## src/rtl/instruction_prefetch_register.sv

```systemverilog
// Instruction register with a small prefetch FIFO in front of it.
// The fetch side pushes words with valid/ready. LoadIR moves the oldest word
// into the IR, or takes the offered word directly when the queue is empty.
// Flush empties the queue and marks the IR as stale.
module instruction_prefetch_register #(
    parameter int INS_WIDTH    = 8,
    parameter int OPCODE_WIDTH = 4,
    parameter int DEPTH        = 4
) (
    input  logic                              clock,
    input  logic                              reset,
    input  logic                              flush,
    input  logic [INS_WIDTH-1:0]              ins_in,
    input  logic                              ins_valid,
    output logic                              ins_ready,
    input  logic                              LoadIR,
    output logic [OPCODE_WIDTH-1:0]           opcode,
    output logic [INS_WIDTH-OPCODE_WIDTH-1:0] data_out,
    output logic                              ir_valid,
    output logic [$clog2(DEPTH+1)-1:0]        count,
    output logic                              underflow
);

    localparam int PTR_W = $clog2(DEPTH);
    localparam int CNT_W = $clog2(DEPTH+1);
    localparam logic [CNT_W-1:0] FULL_CNT = CNT_W'(DEPTH);

    logic [INS_WIDTH-1:0] mem_q [DEPTH];
    logic [PTR_W-1:0]     wr_ptr_q, wr_ptr_d;
    logic [PTR_W-1:0]     rd_ptr_q, rd_ptr_d;
    logic [CNT_W-1:0]     count_q, count_d;
    logic [INS_WIDTH-1:0] ir_q, ir_d;
    logic                 ir_valid_q, ir_valid_d;
    logic                 underflow_q, underflow_d;

    logic push;
    logic pop;
    logic enq;
    logic q_empty;

    // Ready depends only on registered occupancy and flush, never on LoadIR.
    assign ins_ready = !flush && (count_q != FULL_CNT);
    assign push      = ins_valid && ins_ready;
    assign q_empty   = (count_q == '0);

    // Pop the head only when the queue actually holds a word.
    assign pop = !flush && LoadIR && !q_empty;
    // An accepted word goes into the queue unless it is bypassed into the IR.
    assign enq = push && !(LoadIR && q_empty);

    // Next-state for pointers, occupancy and the IR.
    always_comb begin
        wr_ptr_d    = wr_ptr_q;
        rd_ptr_d    = rd_ptr_q;
        count_d     = count_q;
        ir_d        = ir_q;
        ir_valid_d  = ir_valid_q;
        underflow_d = 1'b0;
        if (flush) begin
            wr_ptr_d   = '0;
            rd_ptr_d   = '0;
            count_d    = '0;
            ir_valid_d = 1'b0;
        end else begin
            if (LoadIR) begin
                if (!q_empty) begin
                    ir_d       = mem_q[rd_ptr_q];
                    rd_ptr_d   = rd_ptr_q + 1'b1;
                    ir_valid_d = 1'b1;
                end else if (push) begin
                    ir_d       = ins_in;
                    ir_valid_d = 1'b1;
                end else begin
                    ir_valid_d  = 1'b0;
                    underflow_d = 1'b1;
                end
            end
            if (enq) begin
                wr_ptr_d = wr_ptr_q + 1'b1;
            end
            case ({enq, pop})
                2'b10:   count_d = count_q + 1'b1;
                2'b01:   count_d = count_q - 1'b1;
                default: count_d = count_q;
            endcase
        end
    end

    // Control state registers with synchronous reset.
    always_ff @(posedge clock) begin
        if (reset) begin
            wr_ptr_q    <= '0;
            rd_ptr_q    <= '0;
            count_q     <= '0;
            ir_q        <= '0;
            ir_valid_q  <= 1'b0;
            underflow_q <= 1'b0;
        end else begin
            wr_ptr_q    <= wr_ptr_d;
            rd_ptr_q    <= rd_ptr_d;
            count_q     <= count_d;
            ir_q        <= ir_d;
            ir_valid_q  <= ir_valid_d;
            underflow_q <= underflow_d;
        end
    end

    // Queue storage; contents are don't-care while the slot is unoccupied.
    always_ff @(posedge clock) begin
        if (!reset && enq) begin
            mem_q[wr_ptr_q] <= ins_in;
        end
    end

    assign opcode    = ir_q[OPCODE_WIDTH-1:0];
    assign data_out  = ir_q[INS_WIDTH-1:OPCODE_WIDTH];
    assign ir_valid  = ir_valid_q;
    assign count     = count_q;
    assign underflow = underflow_q;

endmodule
```

## config.mk

```make
export PLATFORM = asap7
export DESIGN_NAME = instruction_prefetch_register
export DESIGN_NICKNAME = d
export VERILOG_FILES = /design/src/rtl/instruction_prefetch_register.sv
export SDC_FILE = /design/constraint.sdc
export NUM_CORES = 1
export LEC_CHECK = 0
export ABC_CLOCK_PERIOD_IN_PS = 789
export BUFFER_PORTS_ARGS = -buffer_cell BUFx2_ASAP7_75t_R
export CELL_PAD_IN_SITES_DETAIL_PLACEMENT = 2
export CELL_PAD_IN_SITES_GLOBAL_PLACEMENT = 2
export CORE_UTILIZATION = 42
export CORNER = WC
export DETAILED_ROUTE_END_ITERATION = 12
export GPL_TIMING_DRIVEN = 0
export PLACE_DENSITY_LB_ADDON = 0.1
export SLEW_MARGIN = 20
export SYNTH_ARGS = -nofsm -noshare
export SYNTH_HDL_FRONTEND = slang
export SYNTH_SLANG_ARGS = --single-unit
```

## constraint.sdc

```tcl
# times in ps, capacitances in fF
create_clock -name clock -period 789 [get_ports clock]
set_input_delay 157.8 -clock clock [delete_from_list [all_inputs] [get_ports clock]]
set_output_delay 157.8 -clock clock [all_outputs]
set_load 3 [all_outputs]
```

==> results_dict.tcl, run 1 <==
set metrics [dict create \
    highest_layer "M5" \
    synth_top_area_share_pct 38.8 \
    p_sw_share_pct 26.5 \
    setup.worst_path.end_class "output port" \
    p_seq_share_pct 56.2 \
    drive_above_1_share_pct 34.7 \
    fin_ws_ps 315 \
    postSynthAreaPerCell_um2 0.125 \
    outcome "finished clean" \
    placedCellCount 402 \
    synth.area.top_cells "DFFHQNx1 (39%), OA21x2 (9.3%), OR4x1 (6.7%)" \
    wl_m2_um 398 \
    netlist_top_cells_count "DFFHQNx1 (51), INVx1 (48), OA21x2 (35)" \
    grt_usage_pct 8.30 \
    design_area_um2 43.0 \
    rsz0062_at_grt "no" \
    drt-total-wl_um 892 \
    yosysSeqAreaShare_pct 38.8 \
    fp.dieArea_um2 133 \
    cts_tree "built" \
    stdcell_count 410 \
    setup_viol 0 \
    drv_slew 0 \
    dp_slack_ps 290 \
    grt_pass1_vias 2729 \
    clock.fmax_ghz 2.11 \
    synth.distinct_cells 32 \
    coreArea_um2 89.8 \
    route.detailed.drc 0 \
    syn_inst 307 \
    crit_slowest_cell "DFFHQNx1" \
    vias 2786 \
    synth_comb_area_leader "simple AND/OR/NAND/NOR gates" \
    nFillCells 630 \
    m4_length_um 46 \
    cts-root-buf "BUFx2" \
    maxCapViolCount 0 \
    p_per_area_mw_per_mm2 2930 \
    holdPathStages 2 \
    first_pass_iters 3 \
    p_comb_share_pct 19.4 \
    ir_drop_mv 0.777 \
    ios 27 \
    grt_first_pass_wirelength_um 1400 \
    worstRegToRegCells 5 \
    worst_clock_skew_ps 9.85 \
    post_cts.repair.setup_buffers 0 \
    grt_max_degree 16 \
    worstPathArrival_ps 316 \
    async_reset_ff_share_pct 0 \
    routedWlPerCell_um 2.18 \
    drt_iter0_drc 39 \
    synth-compound-area-share_pct 21.9 \
    timing_worst_setup_path_type "reg2out" \
    p_leak_nw 548 \
    synth-adder-area-share_pct 0 \
    fin_setup_tns_ps 0 \
    dpl_cell_area_um2 42.2 \
    syn-num-nets 320 \
    cts_buffer_depth 2 \
    cpPeakStageDelay_ps 94 \
    h-tree-depth 2 \
    dp_hpwl_um 671 \
    place_congestion 0.550 \
    cts-resized-gates 0 \
    yosysMostFrequentCell "DFFHQNx1" \
    power_frac_clock_pct 24.5 \
    period_share_pct 60.1 \
    ys_ff_latch 51 \
    hold_path_class "reg2reg" \
    start_util_pct 42.7 \
    cts_buffers 5 \
    dr_wl_m3_um 429 \
    antenna_cells 0 \
    fp.dieH_um 11.6 \
    path_clk_slew_ps 70 \
    synthSimpleGateAreaFrac_pct 25.9 \
    area_growth_pct 12.1 \
    maxSlewHeadroom_pct 65.1 \
    crit_required_ps 631 \
    worst_pin_slew_ps 112 \
    grt.overflow.total 0 \
    ant_nets 0 \
    start_kind "flip-flop" \
    synth_flop_cell "DFFHQNx1" \
    cts_hold_buf 0 \
    row_count 35 \
    syn-cell-area_um2 38.3 \
    die_w_um 11.6 \
    num-nets-final 352 \
    synth_warnings 1 \
    period_needed_ps 474 \
    port_buffers 25 \
    internal_power_uw 92.0 \
    yosys.area_share.xor_xnor_pct 0.837 \
    via_per_inst 6.80 \
    cp_cell_sequence "BUFx6f, NAND2x1, OA21x2, BUFx2" \
    hold_viol 0 \
    critical_path.max_fanout 9 \
    power_switching_uw 33.4 \
    yosys.area.top_type "DFFHQNx1" \
    worstSkewPairLatency_ps 88 \
    cts.sinks 51 \
]
worst paths after layout:
path	start	end	slack [ps]
setup / recovery	count[0]	ins_ready	315
hold / removal	mem_q[2][2]	mem_q[2][2]	100
setup reg to reg	count[0]	mem_q[2][2]	397
hold reg to reg	mem_q[2][2]	mem_q[2][2]	100
through the flow:
step / power, mW / utilization (%) / hold slack [ps]
finish: 0.126 / 47.8 / 100
global route: 0.130 / 47.8 / 103
CTS: 0.127 / 47.8 / 100
detailed placement: 0.0977 / 47.0 / 101
global placement: 0.0972 / 47.0 / 99.8
floorplan: 0.0926 / - / 97.3
registers in the layout (all words and copies together), names as in the netlist, named ones only:
signal	count
rd_ptr_q	2
ir_q	8
underflow	1
count	3
mem_q	32
ir_valid	1
wr_ptr_q	2
worst max-delay path, delay by kind of cell (launching register included):
family	cells	cell delay, ps
AOI/OAI and AO/OA	1	34
and+or+nand+nor	1	25
buffers and inverters	2	75
DFF	1	94
kinds of logic (layout without fill, tap and decap cells):
family | count (synthesis) | count (layout)
AND/OR/NAND/NOR | 100 | 100
AO/OA/AOI/OAI | 79 | 79
XOR/XNOR | 2 | 2
buffers and inverters | 75 | 108
flip-flops | 51 | 51
power by group through the flow:
stage          clock [mW]  sequential, mW  combinational, mW
2_1_floorplan           0          0.0729             0.0197
3_3_place_gp            0          0.0731             0.0241
3_5_place_dp            0          0.0733             0.0244
4_1_cts            0.0314          0.0708             0.0245
5_1_grt            0.0331          0.0711             0.0256
6_report           0.0308          0.0707             0.0244
placed cells by master, fill, tap and decap left out:
cell type,instances
AND2x2,3
AND2x4,1
AND3x1,7
AND3x4,1
AND4x1,18
AO21x1,20
AO221x1,8
AOI21x1,1
AOI22x1,1
BUFx10,1
BUFx12f,1
BUFx2,40
BUFx3,4
BUFx4f,3
BUFx6f,6
DFFHQNx1,51
INVx1,48
INVx2,2
INVx3,2
INVx4,1
NAND2x1,22
NAND3x2,1
NOR2x1,9
NOR3x1,2
OA211x2,12
OA21x2,35
OAI21x1,2
OR2x2,2
OR3x1,8
OR4x1,25
OR4x2,1
XNOR2x2,1
XOR2x2,1
final cells by class:
| type | count | area (um2) | area share [%] |
|---|---|---|---|
| multi-input cells | 181 | 18.6 | 43.4 |
| flip-flops and latches | 51 | 14.9 | 34.6 |
| plain buffers | 23 | 2.45 | 5.70 |
| inverters | 52 | 2.38 | 5.53 |
| well taps | 70 | 2.04 | 4.75 |
| repair buffers | 25 | 1.82 | 4.24 |
| clock buffers | 7 | 0.685 | 1.60 |
| clock inverters | 1 | 0.0729 | 0.170 |
metal layers:
layer / up-vias / track usage, %
M7: - / 0
M3: 94 / 17.2
M2: 1548 / 19.7
M1: 1123 / -
M5: 0 / 1.51
M4: 21 / 1.78
M6: 0 / 0
No activity file was read; power rests on OpenSTA's default activity.
==> run 2: changes to the inputs <==
Settings changed: ABC_CLOCK_PERIOD_IN_PS 789 to 380, CORE_UTILIZATION 42 to 35.
Clock period 789 ps to 380 ps, I/O delays scaled along.
==> results_dict.tcl, run 2 (synthesized netlist as in run 1, its figures left out) <==
set metrics [dict create \
    outcome "finished clean" \
    clock.fmax_ghz 2.64 \
    row_count 38 \
    p_leak_nw 569 \
    cts_tree "built" \
    critical-path-top-delay-family "flip-flops" \
    final_cell_mix "DFFHQNx1 (51), INVx1 (48), BUFx2 (41)" \
    critical_path.max_fanout 6 \
    layout_commonest_cell "DFFHQNx1" \
    fp.dieArea_um2 155 \
    cts_buffer_depth 2 \
    antenna_cells 0 \
    via_per_inst 6.61 \
    crit_slowest_cell "DFFHQNx1" \
    h-tree-depth 2 \
    grt_usage_pct 7.41 \
    worstSkewPairLatency_ps 88 \
    cts.sinks 51 \
    routedWlPerCell_um 2.13 \
    ir_drop_mv 1.61 \
    fp.dieH_um 12.5 \
    p_per_area_mw_per_mm2 5840 \
    ant_nets 0 \
    grt.overflow.total 0 \
    area_growth_pct 14.6 \
    die_w_um 12.5 \
    path_common_cell "BUFx6f" \
    hold_path_class "in2reg" \
    drive_above_1_share_pct 36.9 \
    seq_area_um2 14.9 \
    cts_buffers 5 \
    cp_cell_sequence "BUFx6f, NAND2x2, OA21x2, BUFx6f" \
    start_kind "flip-flop" \
    power_uw 257 \
    dp_hpwl_um 660 \
    grt_pass1_vias 2706 \
    placedCellCount 408 \
    fin_ws_ps 1.33 \
    setup.worst_path.end_class "output port" \
    power_switching_uw 68.3 \
    multi_input_comb_area_um2 19.0 \
    cts-root-buf "BUFx2" \
    period_share_pct 99.7 \
    p_seq_share_pct 57.2 \
    period_needed_ps 379 \
    p_sw_share_pct 26.6 \
    drv_slew 0 \
    worst_clock_skew_ps 10.2 \
    cpPeakStageDelay_ps 95 \
    p_comb_share_pct 19.6 \
    cp_num_buf_inv 2 \
    dp_slack_ps -35.3 \
    worst_pin_slew_ps 110 \
    timing_worst_setup_path_type "reg2out" \
    top_register "mem_q" \
    maxCapViolCount 0 \
    grt_first_pass_wirelength_um 1410 \
    coreArea_um2 107 \
    ios 27 \
    nFillCells 687 \
    route.detailed.drc 0 \
    crit_required_ps 304 \
    num-nets-final 356 \
    cts_hold_buf 0 \
    stdcell_count 420 \
    place_congestion 0.531 \
    port_buffers 25 \
    start_util_pct 35.8 \
    path_clk_slew_ps 71 \
    setup_viol 0 \
    vias 2778 \
    largest_reg_flops 32 \
    maxSlewHeadroom_pct 65.7 \
    first_pass_iters 3 \
    hold_viol 0 \
    internal_power_uw 188 \
    power_frac_clock_pct 23.2 \
    worstPathArrival_ps 303 \
    grt_max_degree 15 \
    drt_iter0_drc 60 \
    drt-total-wl_um 893 \
    rsz0062_at_grt "yes" \
]
## run 2: stage by stage
stage	instance area (um2)	hold slack (ps)	utilization (%)	setup TNS [ps]
CTS	43.5	24.7	40.6	-3.59
floorplan	38.3	97.3	-	0
global route	43.9	22.2	41.1	-22.2
finish	43.9	28.2	41.1	0
global placement	42.4	100	39.6	-278
detailed placement	42.4	101	39.6	-295
## run 2: area by class of cell
cell class                      instances  share of cell area [%]
Clock buffer                            8                    1.53
Inverter                               52                    5.41
Multi-Input combinational cell        181                    43.2
Timing Repair Buffer                   30                    5.54
Tap cell                               76                    5.04
Buffer                                 22                    5.44
Sequential cell                        51                    33.8
## run 2: power by group through the flow
stage / Sequential [mW] / Clock [mW] / Combinational (mW)
6_report: 0.147 / 0.0595 / 0.0504
5_1_grt: 0.148 / 0.0645 / 0.0534
4_1_cts: 0.147 / 0.0609 / 0.0501
3_5_place_dp: 0.152 / 0 / 0.0495
3_3_place_gp: 0.152 / 0 / 0.0489
2_1_floorplan: 0.151 / 0 / 0.0404
## run 2: worst paths after layout
check / slack, ps / endpoint / startpoint / cells after the start
max: 1 / ins_ready / count[1] / 4
min reg2reg: 100 / mem_q[3][2] / mem_q[3][2] / 2
max reg2reg: 13 / ir_q[0] / count[0] / 7
min: 28 / underflow / ins_valid / 3
## run 2: repair_timing
action / CTS / global route
gates cloned: 0 / 0
setup endpoints to repair: 19 / 32
setup buffers: 2 / 3
pin swaps: 0 / 1
resized for setup: 5 / 5
## run 2: layer usage
layer	wire length [um]	global-route usage [%]
M2	411	17.9
M3	414	14.6
M4	43	1.78
M5	23	1.87
M6	0	0
M7	0	0
## run 2: worst min-delay path, stage by stage
cell	delay (ps)
BUFx6f	22
NAND2x1	19
AND4x1	29
==> run 3: changes to the inputs <==
Settings changed: PLACE_DENSITY from default to 0.77, PLACE_DENSITY_LB_ADDON 0.1 to default.
==> results_dict.tcl, run 3 (synthesized netlist as in run 1, its figures left out) <==
set metrics [dict create \
    outcome "finished clean" \
    start_util_pct 35.8 \
    grt_max_degree 15 \
    cp-startpoint "count[1]" \
    drt-total-wl_um 873 \
    antenna_cells 0 \
    setup_viol 0 \
    reg2reg_from "count[0]" \
    grt_pass1_vias 2721 \
    largest_reg_flops 32 \
    p_comb_share_pct 20.2 \
    routedWlPerCell_um 2.10 \
    p_sw_share_pct 27.2 \
    power_switching_uw 67.8 \
    final_cell_mix "DFFHQNx1 (51), INVx1 (48), BUFx2 (41)" \
    drive_above_1_share_pct 36.5 \
    dr_wl_m3_um 402 \
    hold_viol 0 \
    num-nets-final 353 \
    p_per_area_mw_per_mm2 5730 \
    r2r_slack_ps 15 \
    r2r_end "ir_q[6]" \
    drv_slew 0 \
    via_per_inst 6.78 \
    dp_hpwl_um 638 \
    ir_drop_mv 1.50 \
    cts_tree "built" \
    critical_path.max_fanout 7 \
    first_pass_iters 3 \
    coreArea_um2 107 \
    worstPathArrival_ps 297 \
    power_frac_clock_pct 21.0 \
    nFillCells 684 \
    ios 27 \
    vias 2822 \
    timing_worst_setup_path_type "reg2out" \
    maxSlewHeadroom_pct 65.3 \
    rsz0062_at_grt "yes" \
    stdcell_count 416 \
    layout_commonest_cell "DFFHQNx1" \
    worstSetupEndpoint "ins_ready" \
    p_seq_share_pct 58.8 \
    fp.dieArea_um2 155 \
    start_kind "flip-flop" \
    placedCellCount 408 \
    route.detailed.drc 0 \
    worstRegToRegCells 6 \
    hold_path_class "in2reg" \
    cts.sinks 51 \
    drt_iter0_drc 42 \
    period_needed_ps 373 \
    worst_clock_skew_ps 9.27 \
    p_leak_nw 556 \
    die_w_um 12.5 \
    worst_pin_slew_ps 111 \
    place_congestion 0.535 \
    crit_required_ps 304 \
    top_register "mem_q" \
    cts-root-buf "BUFx2" \
    period_share_pct 98.1 \
    cts_buffer_depth 2 \
    h-tree-depth 2 \
    cts_hold_buf 0 \
    seq_area_um2 14.9 \
    grt.overflow.total 0 \
    wl_m2_um 389 \
    fp.dieH_um 12.5 \
    area_growth_pct 13.4 \
    grt_first_pass_wirelength_um 1390 \
    m4_length_um 64 \
    internal_power_uw 181 \
    cts_buffers 5 \
    path_clk_slew_ps 65 \
    grt_usage_pct 7.03 \
    multi_input_comb_area_um2 19.0 \
    port_buffers 25 \
    holdPathStages 3 \
    hold_slack_ps 34.5 \
    setup.worst_path.end_class "output port" \
    worstSkewPairLatency_ps 85 \
    row_count 38 \
    ant_nets 0 \
    clock.fmax_ghz 2.68 \
    maxCapViolCount 0 \
]
run 3: cell count changes in the layout (fill, tap and decap cells not counted), sizes merged:
cell,previous run,this run
BUF,60,55
INV,52,53
run 3: power groups by stage:
stage | combinational (mW) | clock (mW) | sequential [mW]
floorplan | 0.0404 | 0 | 0.151
global route | 0.0533 | 0.0557 | 0.147
global placement | 0.0487 | 0 | 0.152
CTS | 0.0503 | 0.0530 | 0.147
finish | 0.0504 | 0.0522 | 0.147
detailed placement | 0.0496 | 0 | 0.152
run 3: critical path: stages (launching register included):
cell and delay, ps:
DFFHQNx1 93, BUFx6f 37, NAND2x2 14, OA21x2 38
BUFx6f 28
run 3: how the worst min path moves through the flow:
| stage | start | endpoint |
|---|---|---|
| after CTS | ins_valid | underflow |
| after floorplan | rd_ptr_q[0] | flip-flop |
| after detailed placement | rd_ptr_q[0] | rd_ptr_q[0] |
| final | ins_valid | underflow |
| after global routing | ins_valid | underflow |
| after global placement | rd_ptr_q[0] | rd_ptr_q[0] |
run 3: routing by layer:
layer / GRT usage [%] / vias up / share of wire [%]
M1: - / 1123 / -
M2: 18.0 / 1567 / 45
M3: 13.4 / 113 / 46
M4: 1.68 / 19 / 7.3
M5: 1.16 / 0 / 1.9
M6: 0 / 0 / 0
M7: 0 / - / 0
run 3: what timing repair did:
| item | in CTS | in global routing |
|---|---|---|
| resized for setup | 5 | 4 |
| setup buffers | 2 | 0 |
| setup endpoints to repair | 9 | 31 |
run 3: area by class of cell:
type	count	area share, %
clock buffers	6	1.01
flip-flops and latches	51	34.2
repair buffers	27	4.86
plain buffers	22	5.50
multi-input cells	181	43.7
clock inverters	1	0.168
well taps	76	5.10
inverters	52	5.47
run 3: metrics by stage:
| step | setup TNS [ps] | area [um2] | worst slack [ps] | utilization [%] | power, mW |
|---|---|---|---|---|---|
| after floorplan | 0 | 38.3 | 43.0 | - | 0.192 |
| after global placement | -280 | 42.4 | -35.1 | 39.6 | 0.200 |
| after detailed placement | -330 | 42.4 | -40.4 | 39.6 | 0.201 |
| after CTS | 0 | 43.2 | 0.272 | 40.4 | 0.250 |
| after global routing | -7.56 | 43.5 | -7.56 | 40.7 | 0.256 |
| final | 0 | 43.5 | 7.20 | 40.7 | 0.249 |
